### config.mk
export PLATFORM = asap7
export DESIGN_NAME = var_delayer_flat
export DESIGN_NICKNAME = d
export VERILOG_FILES = /design/src/rtl/var_delayer_if.sv /design/src/rtl/var_delayer.sv /design/src/flat_wrapper.sv
export SDC_FILE = /design/constraint.sdc
export NUM_CORES = 1
export LEC_CHECK = 0
export BUFFER_PORTS_ARGS = -buffer_cell BUFx2_ASAP7_75t_R
export CELL_PAD_IN_SITES_DETAIL_PLACEMENT = 1
export CELL_PAD_IN_SITES_GLOBAL_PLACEMENT = 1
export CORE_MARGIN = 1
export CORE_UTILIZATION = 48
export CORNER = BC
export DETAILED_ROUTE_END_ITERATION = 10
export HOLD_SLACK_MARGIN = 5.0
export PLACE_DENSITY = 0.81
export SLEW_MARGIN = 20
export SYNTH_ARGS = -nofsm -noshare
export SYNTH_HDL_FRONTEND = slang
export SYNTH_SLANG_ARGS = --single-unit
### constraint.sdc
# times in ps, capacitances in fF
create_clock -name clk -period 400 [get_ports clk]
set_input_delay 20 -clock clk [delete_from_list [all_inputs] [get_ports clk]]
set_output_delay 20 -clock clk [all_outputs]
set_load 10 [all_outputs]
### src/rtl/var_delayer_if.sv
// Handshake/data bundle for var_delayer.
// master: sample source and delay programmer; slave: the delay line.
// Optional fill_level output is present only when VAR_DELAYER_FILL_STATUS_EN is defined.
interface var_delayer_if #(
    parameter int WIDTH     = 1,
    parameter int CHANNELS  = 1,
    parameter int MAX_DELAY = 16,
    parameter int DW        = $clog2(MAX_DELAY + 1)
);
    logic                      en;
    logic [CHANNELS*WIDTH-1:0] in;
    logic [DW-1:0]             delay_in;
    logic                      delay_load;
    logic [CHANNELS*WIDTH-1:0] out;
    logic                      out_valid;
    logic [DW-1:0]             delay_cur;
    logic                      delay_err;
`ifdef VAR_DELAYER_FILL_STATUS_EN
    logic [DW-1:0]             fill_level;
`endif

    modport master (
        output en, in, delay_in, delay_load,
        input  out, out_valid, delay_cur, delay_err
`ifdef VAR_DELAYER_FILL_STATUS_EN
        , input fill_level
`endif
    );

    modport slave (
        input  en, in, delay_in, delay_load,
        output out, out_valid, delay_cur, delay_err
`ifdef VAR_DELAYER_FILL_STATUS_EN
        , output fill_level
`endif
    );
endinterface

### src/rtl/var_delayer.sv
// Runtime-programmable multi-channel delay line.
// Circular buffer of MAX_DELAY entries plus a registered output stage.
// All lanes share one write pointer, one fill counter and one delay.
// Optional: define VAR_DELAYER_FILL_STATUS_EN to expose the fill counter
// as bus.fill_level.
module var_delayer #(
    parameter int WIDTH         = 1,
    parameter int CHANNELS      = 1,
    parameter int MAX_DELAY     = 16,
    parameter int DEFAULT_DELAY = 1,
    parameter int DW            = $clog2(MAX_DELAY + 1)
) (
    input  logic            clk,
    input  logic            rst,
    var_delayer_if.slave    bus
);
    localparam int PW = $clog2(MAX_DELAY);
    localparam int SW = DW + 1;
    localparam int BW = CHANNELS * WIDTH;

    logic [BW-1:0] mem [MAX_DELAY];

    logic [PW-1:0] wr_ptr;
    logic [PW-1:0] wr_next;
    logic [PW-1:0] rd_ptr;
    logic [SW-1:0] rd_sum;
    logic [SW-1:0] rd_wrap;
    logic [DW-1:0] fill;
    logic [DW-1:0] cur;
    logic [DW-1:0] clamp_d;
    logic          clamp_hit;
    logic [BW-1:0] out_q;
    logic          valid_q;
    logic          err_q;

    // Clamp the requested delay into 1..MAX_DELAY and flag any adjustment.
    always_comb begin
        clamp_d   = bus.delay_in;
        clamp_hit = 1'b0;
        if (bus.delay_in == '0) begin
            clamp_d   = DW'(1);
            clamp_hit = 1'b1;
        end else if (bus.delay_in > DW'(MAX_DELAY)) begin
            clamp_d   = DW'(MAX_DELAY);
            clamp_hit = 1'b1;
        end
    end

    // Pointer arithmetic: read slot lags the write slot by (D-1), modulo MAX_DELAY.
    // The sum is biased by MAX_DELAY so it never goes negative; one fold suffices.
    always_comb begin
        wr_next = (wr_ptr == PW'(MAX_DELAY - 1)) ? '0 : wr_ptr + PW'(1);
        rd_sum  = SW'(wr_ptr) + SW'(MAX_DELAY + 1) - SW'(cur);
        rd_wrap = (rd_sum >= SW'(MAX_DELAY)) ? rd_sum - SW'(MAX_DELAY) : rd_sum;
        rd_ptr  = PW'(rd_wrap);
    end

    // Sample storage; not reset, every enabled cycle writes the current slot.
    always_ff @(posedge clk) begin
        if (bus.en) begin
            mem[wr_ptr] <= bus.in;
        end
    end

    // Control path: delay register, fill counter, output stage and clamp flag.
    // out is forced to zero whenever the line is not yet filled for the current
    // delay, so stale samples from an earlier delay can never leak out.
    always_ff @(posedge clk or posedge rst) begin
        if (rst) begin
            wr_ptr  <= '0;
            fill    <= '0;
            cur     <= DW'(DEFAULT_DELAY);
            out_q   <= '0;
            valid_q <= 1'b0;
            err_q   <= 1'b0;
        end else begin
            err_q <= bus.delay_load & clamp_hit;
            if (bus.delay_load) begin
                cur <= clamp_d;
                if (bus.en) begin
                    // The load-cycle sample is the first one under the new delay.
                    wr_ptr  <= wr_next;
                    fill    <= DW'(1);
                    valid_q <= (clamp_d == DW'(1));
                    out_q   <= (clamp_d == DW'(1)) ? bus.in : '0;
                end else begin
                    fill    <= '0;
                    valid_q <= 1'b0;
                    out_q   <= '0;
                end
            end else if (bus.en) begin
                wr_ptr <= wr_next;
                if (fill < cur) begin
                    fill <= fill + DW'(1);
                end
                if (fill >= cur - DW'(1)) begin
                    valid_q <= 1'b1;
                    out_q   <= (cur == DW'(1)) ? bus.in : mem[rd_ptr];
                end else begin
                    valid_q <= 1'b0;
                    out_q   <= '0;
                end
            end
        end
    end

    assign bus.out       = out_q;
    assign bus.out_valid = valid_q;
    assign bus.delay_cur = cur;
    assign bus.delay_err = err_q;
`ifdef VAR_DELAYER_FILL_STATUS_EN
    assign bus.fill_level = fill;
`endif

endmodule

### src/flat_wrapper.sv
// flat-port wrapper written by rule: the top's interface ports become plain ports
module var_delayer_flat 
#(
    parameter int WIDTH         = 1,
    parameter int CHANNELS      = 1,
    parameter int MAX_DELAY     = 16,
    parameter int DEFAULT_DELAY = 1,
    parameter int DW            = $clog2(MAX_DELAY + 1)
)
  (clk, rst, bus_en, bus_in, bus_delay_in, bus_delay_load, bus_out, bus_out_valid, bus_delay_cur, bus_delay_err);
  var_delayer_if #(.WIDTH(WIDTH), .CHANNELS(CHANNELS), .MAX_DELAY(MAX_DELAY), .DW(DW)) bus_i ();
  input  logic clk;
  input  logic rst;
  input wire logic [$bits(bus_i.en)-1:0] bus_en;
  input wire logic [$bits(bus_i.in)-1:0] bus_in;
  input wire logic [$bits(bus_i.delay_in)-1:0] bus_delay_in;
  input wire logic [$bits(bus_i.delay_load)-1:0] bus_delay_load;
  output wire logic [$bits(bus_i.out)-1:0] bus_out;
  output wire logic [$bits(bus_i.out_valid)-1:0] bus_out_valid;
  output wire logic [$bits(bus_i.delay_cur)-1:0] bus_delay_cur;
  output wire logic [$bits(bus_i.delay_err)-1:0] bus_delay_err;
  assign bus_i.en = bus_en;
  assign bus_i.in = bus_in;
  assign bus_i.delay_in = bus_delay_in;
  assign bus_i.delay_load = bus_delay_load;
  assign bus_out = bus_i.out;
  assign bus_out_valid = bus_i.out_valid;
  assign bus_delay_cur = bus_i.delay_cur;
  assign bus_delay_err = bus_i.delay_err;
  var_delayer #(.WIDTH(WIDTH), .CHANNELS(CHANNELS), .MAX_DELAY(MAX_DELAY), .DEFAULT_DELAY(DEFAULT_DELAY), .DW(DW)) u_core (.clk(clk), .rst(rst), .bus(bus_i));
endmodule
==> run_results.csv, run 1 <==
group,metric,value,unit
placed_design,gp_congestion,0.549,
synth,seq_area_frac_synth,0.360,
timing,rsz0062_at_grt,"false",
routing,drt-wirelength-per-cell,1.73,µm
routing,viasPerCell,6.52,
finish,layout-drive-gt1-share,0.345,
synth,synth_seq_cells,33,
routing,ant_nets,0,
routing,drc_errors,0,
synth,syn_area_per_cell,0.130,µm²
finish,layout.nets,285,
clocking,clockBufferDepth,2,
routing,vias,2172,
clocking,clock_latency,38,ps
floorplan,fp.dieH,10.0,µm
placed_design,dp_hpwl,436,µm
global_routing,overflow,0,
clocking,cts_num_sinks,33,
critical_path,crit_arrival,347,ps
worst_hold_path,hp-class,"in -> reg",
critical_path,worst_setup_path_start_kind,"flip-flop",
synth,synth-xor-area-share,0.0628,
routing,wl,577,µm
placed_design,pre_cts_slack,93.7,ps
timing,finalHoldViolCount,0,
synth,syn_area,30.9,µm²
global_routing,first_global_vias,2029,
timing,period_needed,312,ps
synth,ys.flop_type,"DFFASRHQNx1",
critical_path,crit_end,"u_core.bus.out$_DFFE_PP0P_",
worst_hold_path,min_path_cells,3,
critical_path,reg2reg_from,"u_core.bus.delay_cur[1]$_DFFE_PP0P_",
floorplan,ios,18,
synth,synth_fa_ha_area_frac,0.0151,
pwr,power,0.716,mW
critical_path,r2r_cells,11,
finish,area_growth,12.7,%
outcome,status,"finished clean",
timing,setup_violations,0,
global_routing,grt_use_total,0.0754,
routing,dr.pass1.iters,2,
pwr,irDropWorstVdd,0.00423,V
synth,synth_cell_types,40,
timing,fin_crit_sh,0.781,
placed_design,placement.io_buffers,17,
floorplan,start_util,0.493,
pwr,power_density,20600,mW/mm²
global_routing,m3_usage,0.142,
clocking,postCtsSetupBuffers,0,
timing,finalWorstSetupSlack,87.6,ps
synth,synthCells,238,
pwr,power_leakage,19.1,nW
critical_path,critPathRequiredTime,435,ps
timing,clock_skew,3.31,ps
finish,finalNonFillerCells,333,
timing,max_slew_margin,0.650,
global_routing,gr-max-usage-layer,"M2",
clocking,htreeDepth,2,
routing,drtIter0Drc,56,
placed_design,placed_cells,317,
timing,tightest_slew,112,ps
global_routing,use_m2,0.183,
synth,synth_compound_area_frac,0.221,
clocking,cts_root_buffer,"BUFx2",
routing,wl_m2,252,µm
floorplan,core-area,62.6,µm²
floorplan,die_w,10.0,µm
global_routing,grt_pass1_wl,954,µm
floorplan,core.rowCount,29,
timing,slew_violations,0,
clocking,cts_buffers,5,
routing,routed-wl-m3,271,µm
finish,fillCellCount,464,
clocking,cts_tree,"built",
critical_path,timing.critical_path.from,"u_core.bus.delay_cur[1]$_DFFE_PP0P_",
timing,fmax,3.20,GHz
routing,m4RoutedLength,32,µm
placed_design,postPlaceCellArea,33.3,µm²
finish,diodes,0,
critical_path,crit_path_end_kind,"flip-flop",
global_routing,m4_usage,0.0180,
finish,stdcell_area,34.8,µm²
flow_run,maxCapViolations,0,
critical_path,cp_max_fo,12,
synth,synth_comb_area_leader,"simple AND/OR/NAND/NOR gates",
global_routing,grt_max_degree,18,
critical_path,path_class,"reg -> reg",
synth,ys_warn_count,1,
critical_path,r2r_end,"u_core.bus.out$_DFFE_PP0P_",
floorplan,dieArea,100,µm²
synth,synth-simple-area-share,0.255,
critical_path,reg2reg_slack,88,ps
clocking,path_clk_slew,24,ps
synth,async_flop_share,0.515,
timing,finalSetupTns,0,ps
==> what timing repair did <==
action	in CTS	in global routing
endpoints found under the hold margin	13	0
gates resized for setup	0	0
hold buffers	8	0
==> routing by layer <==
layer | vias to the layer above | share of wire
M3 | 82 | 0.47
M6 | 0 | 0
M1 | 851 | -
M4 | 20 | 0.055
M7 | - | 0
M2 | 1219 | 0.44
M5 | 0 | 0.038
==> sequential cells by signal, indices dropped and copies added, names as in the netlist <==
name	count
u_core.wr_ptr	4
u_core.bus.out	1
u_core.fill	5
u_core.bus.delay_err	1
u_core.bus.out_valid	1
u_core.bus.delay_cur	5
u_core.mem	16
==> critical path, cell delays in order (launching register included) <==
cell and delay, ps:
DFFASRHQNx1 64, XOR2x1 25, AND3x2 31, FAx1 32, BUFx3 24, INVx1 19, AOI21x1 9, OR3x1 20
OA211x2 25, OR4x1 26, AND4x1 13, AO21x2 16
==> stage by stage <==
stage,hold slack (ps),util
finish,6.65,0.556
detailed placement,35.5,0.532
global placement,35.2,0.532
floorplan,22.5,-
global route,5.60,0.556
CTS,5.78,0.556
==> worst min path at each step <==
| stage | from | to |
|---|---|---|
| after floorplan | bus_delay_in[1] | u_core.bus.delay_cur[1]$_DFFE_PP0P_ |
| after global placement | u_core.mem[11]$_DFFE_PP_ | u_core.mem[11]$_DFFE_PP_ |
| after detailed placement | u_core.mem[11]$_DFFE_PP_ | u_core.mem[11]$_DFFE_PP_ |
| after CTS | bus_delay_in[1] | u_core.bus.delay_cur[1]$_DFFE_PP0P_ |
| after global routing | bus_delay_in[1] | u_core.bus.delay_cur[1]$_DFFE_PP0P_ |
| final | bus_delay_in[1] | u_core.bus.delay_cur[1]$_DFFE_PP0P_ |
==> cells in the final DEF, fill, tap and decap left out, types with 3 or more instances in the layout <==
cell type    count
AND4x1           3
AND3x1          16
AOI21x1          4
NAND2x1         20
OAI21x1          4
BUFx2           31
OA211x2          7
AO22x1           4
XNOR2x2          9
OR3x1            7
AND2x2          19
AOI211x1         3
NOR2x1          13
DFFHQNx1        16
DFFASRHQNx1     17
INVx1           24
OA21x2          10
TIEHIx1         17
AO21x1          22
OR4x1            3
INVx2            3
==> cells by family after synthesis <==
kind of cell / Yosys count
adders and majority gates: 3
xor gates and xnor gates: 12
DFF: 33
AOI/OAI and AO/OA: 61
and+or+nand+nor: 87
other: 1
buffers and inverters: 41
==> power by group <==
group	switching, mW	internal [mW]
combinational	0.175	0.209
clock	0.0435	0.0536
sequential	0.0534	0.182
total	0.272	0.445
==> synthesized netlist by cell type (7+ instances only) <==
| cell | n | area, µm² |
|---|---|---|
| DFFHQNx1 | 16 | 4.67 |
| AND2x2 | 19 | 1.66 |
| AND3x1 | 16 | 1.40 |
| NOR2x1 | 13 | 1.14 |
| OA211x2 | 7 | 0.816 |
| OA21x2 | 10 | 1.02 |
| NAND2x1 | 20 | 1.75 |
| AO21x1 | 22 | 1.92 |
| XNOR2x2 | 9 | 1.44 |
| INVx1 | 24 | 1.05 |
| DFFASRHQNx1 | 17 | 6.44 |
| BUFx2 | 7 | 0.510 |
| OR3x1 | 7 | 0.612 |
==> cell type report <==
cell class                      instances  area, µm²  area share
Timing Repair Buffer                   26       1.91      0.0549
Sequential cell                        33       11.1       0.319
Inverter                               28       1.34      0.0386
Multi-Input combinational cell        163       17.1       0.491
Tap cell                               58       1.69      0.0486
Clock buffer                            8      0.904      0.0260
Tie cell                               17      0.744      0.0214
No activity file was read; power rests on OpenSTA's default activity.
==> run 2, diff against run 1 <==
==> constraint.sdc (replaced) <==
# times in ps, capacitances in fF
create_clock -name clk -period 300 [get_ports clk]
set_input_delay 15 -clock clk [delete_from_list [all_inputs] [get_ports clk]]
set_output_delay 15 -clock clk [all_outputs]
set_load 10 [all_outputs]
==> run_results.csv, run 2 (synthesis gave the netlist of run 1 again) <==
group,metric,value,unit
critical_path,path_class,"reg -> reg",
routing,drtIter0Drc,70,
routing,top_layer,"M5",
finish,top_register,"u_core.mem",
floorplan,core-area,62.6,µm²
placed_design,gp_congestion,0.554,
critical_path,crit_path_end_kind,"flip-flop",
timing,slew_violations,0,
timing,setup_violations,0,
timing,max_slew_margin,0.653,
finish,area_growth,16.6,%
floorplan,die_w,10.0,µm
global_routing,grt_max_degree,18,
pwr,power_leakage,20.0,nW
timing,hold_ws,6.82,ps
global_routing,overflow,0,
routing,routed-wl-m3,304,µm
finish,diodes,0,
finish,layout-drive-gt1-share,0.383,
routing,ant_nets,0,
placed_design,dp_hpwl,456,µm
routing,wl,616,µm
floorplan,fp.dieH,10.0,µm
routing,vias,2249,
clocking,htreeDepth,2,
critical_path,critPathRequiredTime,335,ps
placed_design,placement.io_buffers,17,
critical_path,cp_max_fo,5,
timing,fmax,3.44,GHz
routing,dr.pass1.iters,4,
timing,finalSetupTns,0,ps
routing,viasPerCell,6.46,
routing,wl_m2,253,µm
floorplan,core.rowCount,29,
timing,fin_crit_sh,0.969,
timing,period_needed,291,ps
critical_path,worst_setup_path_start_kind,"flip-flop",
routing,drc_errors,0,
critical_path,crit_arrival,325,ps
timing,finalHoldViolCount,0,
global_routing,grt_use_total,0.0779,
finish,fillCellCount,488,
clocking,clockBufferDepth,2,
pwr,irDropWorstVdd,0.00588,V
clocking,cts_tree,"built",
flow_run,maxCapViolations,0,
routing,drt-wirelength-per-cell,1.77,µm
global_routing,first_global_vias,2097,
pwr,power_density,27700,mW/mm²
routing,m4RoutedLength,37,µm
global_routing,grt_pass1_wl,984,µm
finish,layout_common_cells,"BUFx2 (35), INVx1 (23), AO21x1 (22), NAND2x1 (20), AND2x2 (19)",
finish,layout_commonest_cell,"BUFx2",
floorplan,start_util,0.493,
floorplan,dieArea,100,µm²
worst_hold_path,hp-class,"in -> reg",
finish,layout.nets,300,
outcome,status,"finished clean",
clocking,clock_latency,38,ps
pwr,power,0.998,mW
finish,largest_register_ffs,16,
clocking,path_clk_slew,24,ps
timing,clock_skew,3.45,ps
floorplan,ios,18,
timing,tightest_slew,111,ps
clocking,cts_buffers,5,
clocking,cts_root_buffer,"BUFx2",
clocking,cts_num_sinks,33,
[run 2: changes by cell type in the layout (fill, tap and decap cells not counted), sizes merged]
| cell | change |
|---|---|
| BUF | +15 |
[run 2: worst max-delay path, cell delays in order (launching register included)]
cell	delay, ps
DFFASRHQNx1	50
BUFx3	17
BUFx3	15
NAND2x1	12
FAx1	41
BUFx8	27
AND2x2	16
AOI21x1	7
OR3x1	21
OA211x2	25
OR4x1	26
AND4x1	13
AO21x2	16
[run 2: per-stage QoR]
step                utilization  area (µm²)  cells  setup slack [ps]
finish                    0.575        36.0    348              9.34
global route              0.575        36.0    348          -0.00780
CTS                       0.563        35.2    341              5.24
detailed placement        0.541        33.9    323              4.12
global placement          0.541        33.9    323              12.6
floorplan                     -        31.6    254             -3.31
[run 2: path summary, 6_finish.rpt]
check	start	to	slack [ps]	cells after the start
worst max register to register	u_core.wr_ptr[1]$_DFFE_PP0P_	u_core.bus.out$_DFFE_PP0P_	9	12
worst min register to register	u_core.mem[11]$_DFFE_PP_	u_core.mem[11]$_DFFE_PP_	36	1
worst max-delay path	u_core.wr_ptr[1]$_DFFE_PP0P_	u_core.bus.out$_DFFE_PP0P_	9	12
worst min-delay path	bus_delay_in[0]	u_core.bus.delay_cur[0]$_DFFE_PP1P_	7	4
min in group asynchronous	rst	u_core.bus.delay_cur[3]$_DFFE_PP0P_	11	3
max in group asynchronous	rst	u_core.bus.delay_cur[0]$_DFFE_PP1P_	243	3
[run 2: power breakdown]
group / switching (mW) / leakage (nW) / internal, mW
Clock: 0.0567 / 0.391 / 0.0389
Sequential: 0.0542 / 4.30 / 0.243
Combinational: 0.270 / 15.3 / 0.335
Total: 0.380 / 20.0 / 0.617
[run 2: layout make-up]
type | instances | area, µm² | area share
Tie cell | 17 | 0.744 | 0.0207
Timing Repair Buffer | 41 | 3.28 | 0.0912
Inverter | 28 | 1.36 | 0.0377
Sequential cell | 33 | 11.1 | 0.309
Clock buffer | 8 | 0.627 | 0.0174
Tap cell | 58 | 1.69 | 0.0470
Multi-Input combinational cell | 163 | 17.2 | 0.477
[run 2: repair_timing]
item | in CTS | in global routing
cloned | 0 | 1
setup endpoints to repair | 1 | 1
hold buffers | 10 | 1
hold endpoints to repair | 21 | 1
setup buffers | 0 | 5
pin swaps | 1 | 3
gates resized for setup | 1 | 2
[run 2: metal layers]
metal	vias to the layer above	track usage
M1	881	-
M2	1252	0.179
M3	96	0.156
M4	20	0.0180
M5	0	0.0268
M6	0	0
M7	-	0
==> run 3, diff against run 2 <==
--- a/config.mk
+++ b/config.mk
@@ -6,10 +6,10 @@
 export NUM_CORES = 1
 export LEC_CHECK = 0
 export BUFFER_PORTS_ARGS = -buffer_cell BUFx2_ASAP7_75t_R
-export CELL_PAD_IN_SITES_DETAIL_PLACEMENT = 1
-export CELL_PAD_IN_SITES_GLOBAL_PLACEMENT = 1
+export CELL_PAD_IN_SITES_DETAIL_PLACEMENT = 0
+export CELL_PAD_IN_SITES_GLOBAL_PLACEMENT = 2
 export CORE_MARGIN = 1
-export CORE_UTILIZATION = 48
+export CORE_UTILIZATION = 40
 export CORNER = BC
 export DETAILED_ROUTE_END_ITERATION = 10
 export HOLD_SLACK_MARGIN = 5.0
==> run_results.csv, run 3 (synthesis gave the netlist of run 1 again) <==
group,metric,value,unit
floorplan,dieArea,116,µm²
routing,m4RoutedLength,35,µm
routing,top_layer,"M5",
finish,layout.nets,294,
timing,fmax,3.44,GHz
timing,setup_violations,0,
critical_path,crit_path_end_kind,"flip-flop",
critical_path,timing.critical_path.from,"u_core.bus.delay_cur[1]$_DFFE_PP0P_",
critical_path,cp_max_fo,12,
finish,largest_register_ffs,16,
outcome,status,"finished clean",
finish,layout_commonest_cell,"BUFx2",
global_routing,grt_use_total,0.0642,
timing,finalHoldViolCount,0,
floorplan,core.rowCount,32,
routing,dr.pass1.iters,2,
pwr,irDropWorstVdd,0.00535,V
clocking,clock_latency,39,ps
finish,top_register,"u_core.mem",
placed_design,pre_cts_slack,9.16,ps
finish,layout-drive-gt1-share,0.370,
finish,layout_common_cells,"BUFx2 (35), INVx1 (23), AO21x1 (22), NAND2x1 (20), AND2x2 (19)",
finish,finalNonFillerCells,348,
clocking,cts_root_buffer,"BUFx2",
routing,drc_errors,0,
placed_design,placed_cells,329,
finish,diodes,0,
critical_path,path_class,"reg -> reg",
routing,viasPerCell,6.24,
timing,tightest_slew,110,ps
timing,clock_skew,4.02,ps
critical_path,worst_setup_path_start_kind,"flip-flop",
timing,finalSetupTns,0,ps
global_routing,overflow,0,
pwr,power_leakage,19.5,nW
finish,stdcell_area,35.5,µm²
placed_design,postPlaceCellArea,34.0,µm²
timing,max_slew_margin,0.655,
clocking,htreeDepth,2,
routing,vias,2173,
clocking,clockBufferDepth,2,
critical_path,critPathRequiredTime,334,ps
timing,fin_crit_sh,0.970,
placed_design,dp_hpwl,429,µm
global_routing,first_global_vias,2052,
routing,drtIter0Drc,39,
global_routing,grt_pass1_wl,935,µm
floorplan,die_w,10.8,µm
clocking,cts_num_sinks,33,
timing,finalWorstSetupSlack,9.05,ps
floorplan,core-area,75.6,µm²
placed_design,gp_congestion,0.541,
clocking,cts_tree,"built",
floorplan,fp.dieH,10.8,µm
critical_path,reg2reg_from,"u_core.bus.delay_cur[1]$_DFFE_PP0P_",
timing,period_needed,291,ps
clocking,cts_buffers,5,
pwr,power_density,26600,mW/mm²
routing,drt-wirelength-per-cell,1.61,µm
flow_run,maxCapViolations,0,
timing,rsz0062_at_grt,"false",
floorplan,ios,18,
critical_path,crit_arrival,325,ps
clocking,postCtsSetupBuffers,0,
finish,fillCellCount,429,
finish,area_growth,15.0,%
clocking,path_clk_slew,25,ps
routing,wl,561,µm
worst_hold_path,hold_start,"bus_delay_in[0]",
floorplan,start_util,0.408,
timing,slew_violations,0,
global_routing,grt_max_degree,18,
routing,ant_nets,0,
routing,routed-wl-m3,260,µm
placed_design,placement.io_buffers,17,
routing,wl_m2,245,µm
worst_hold_path,hp-class,"in -> reg",
run 3: routing by layer:
layer,global-route usage,vias to the layer above
M7,0,-
M6,0,0
M5,0.0215,0
M4,0.0146,18
M3,0.124,79
M2,0.153,1208
M1,-,868
run 3: final timing paths:
path                                                  endpoint  slack, ps  cells after the start
max                                 u_core.bus.out$_DFFE_PP0P_          9                     11
min                        u_core.bus.delay_cur[0]$_DFFE_PP1P_          6                      4
max reg2reg                         u_core.bus.out$_DFFE_PP0P_          9                     11
min reg2reg                           u_core.mem[11]$_DFFE_PP_         36                      1
max in group asynchronous  u_core.bus.delay_cur[0]$_DFFE_PP1P_        244                      3
min in group asynchronous  u_core.bus.delay_cur[3]$_DFFE_PP0P_         10                      3
run 3: cell type report:
cell class | instances | area [µm²] | share of cell area
multi-input cells | 163 | 17.1 | 0.481
flip-flops and latches | 33 | 11.1 | 0.313
repair buffers | 35 | 2.71 | 0.0764
well taps | 64 | 1.87 | 0.0526
inverters | 28 | 1.36 | 0.0382
tie cells | 17 | 0.744 | 0.0210
clock buffers | 8 | 0.627 | 0.0177
run 3: worst max-delay path: stages, from the launching register on:
cell,delay [ps]
DFFASRHQNx1,50
XOR2x1,21
AND3x2,31
FAx1,37
BUFx6f,22
AND2x2,17
AOI21x1,6
OR3x1,21
OA211x2,25
OR4x1,26
AND4x1,13
AO21x2,16
run 3: metrics by stage:
stage / hold slack [ps] / utilization / power (mW)
2_1_floorplan: 17.5 / - / 0.801
3_3_place_gp: 30.5 / 0.450 / 0.848
3_5_place_dp: 30.7 / 0.450 / 0.849
4_1_cts: 5.08 / 0.469 / 0.944
5_1_grt: 6.20 / 0.470 / 0.977
6_report: 6.27 / 0.470 / 0.943
run 3: timing repair:
action | CTS | global route
hold endpoints to repair | 21 | 0
hold buffers | 11 | 0
resized for setup | 0 | 1
endpoints found under the setup margin | 0 | 1
run 3: report_power, final:
group,switching (mW),internal (mW),total (mW)
logic,0.253,0.297,0.550
registers,0.0550,0.243,0.298
clock network,0.0555,0.0389,0.0943
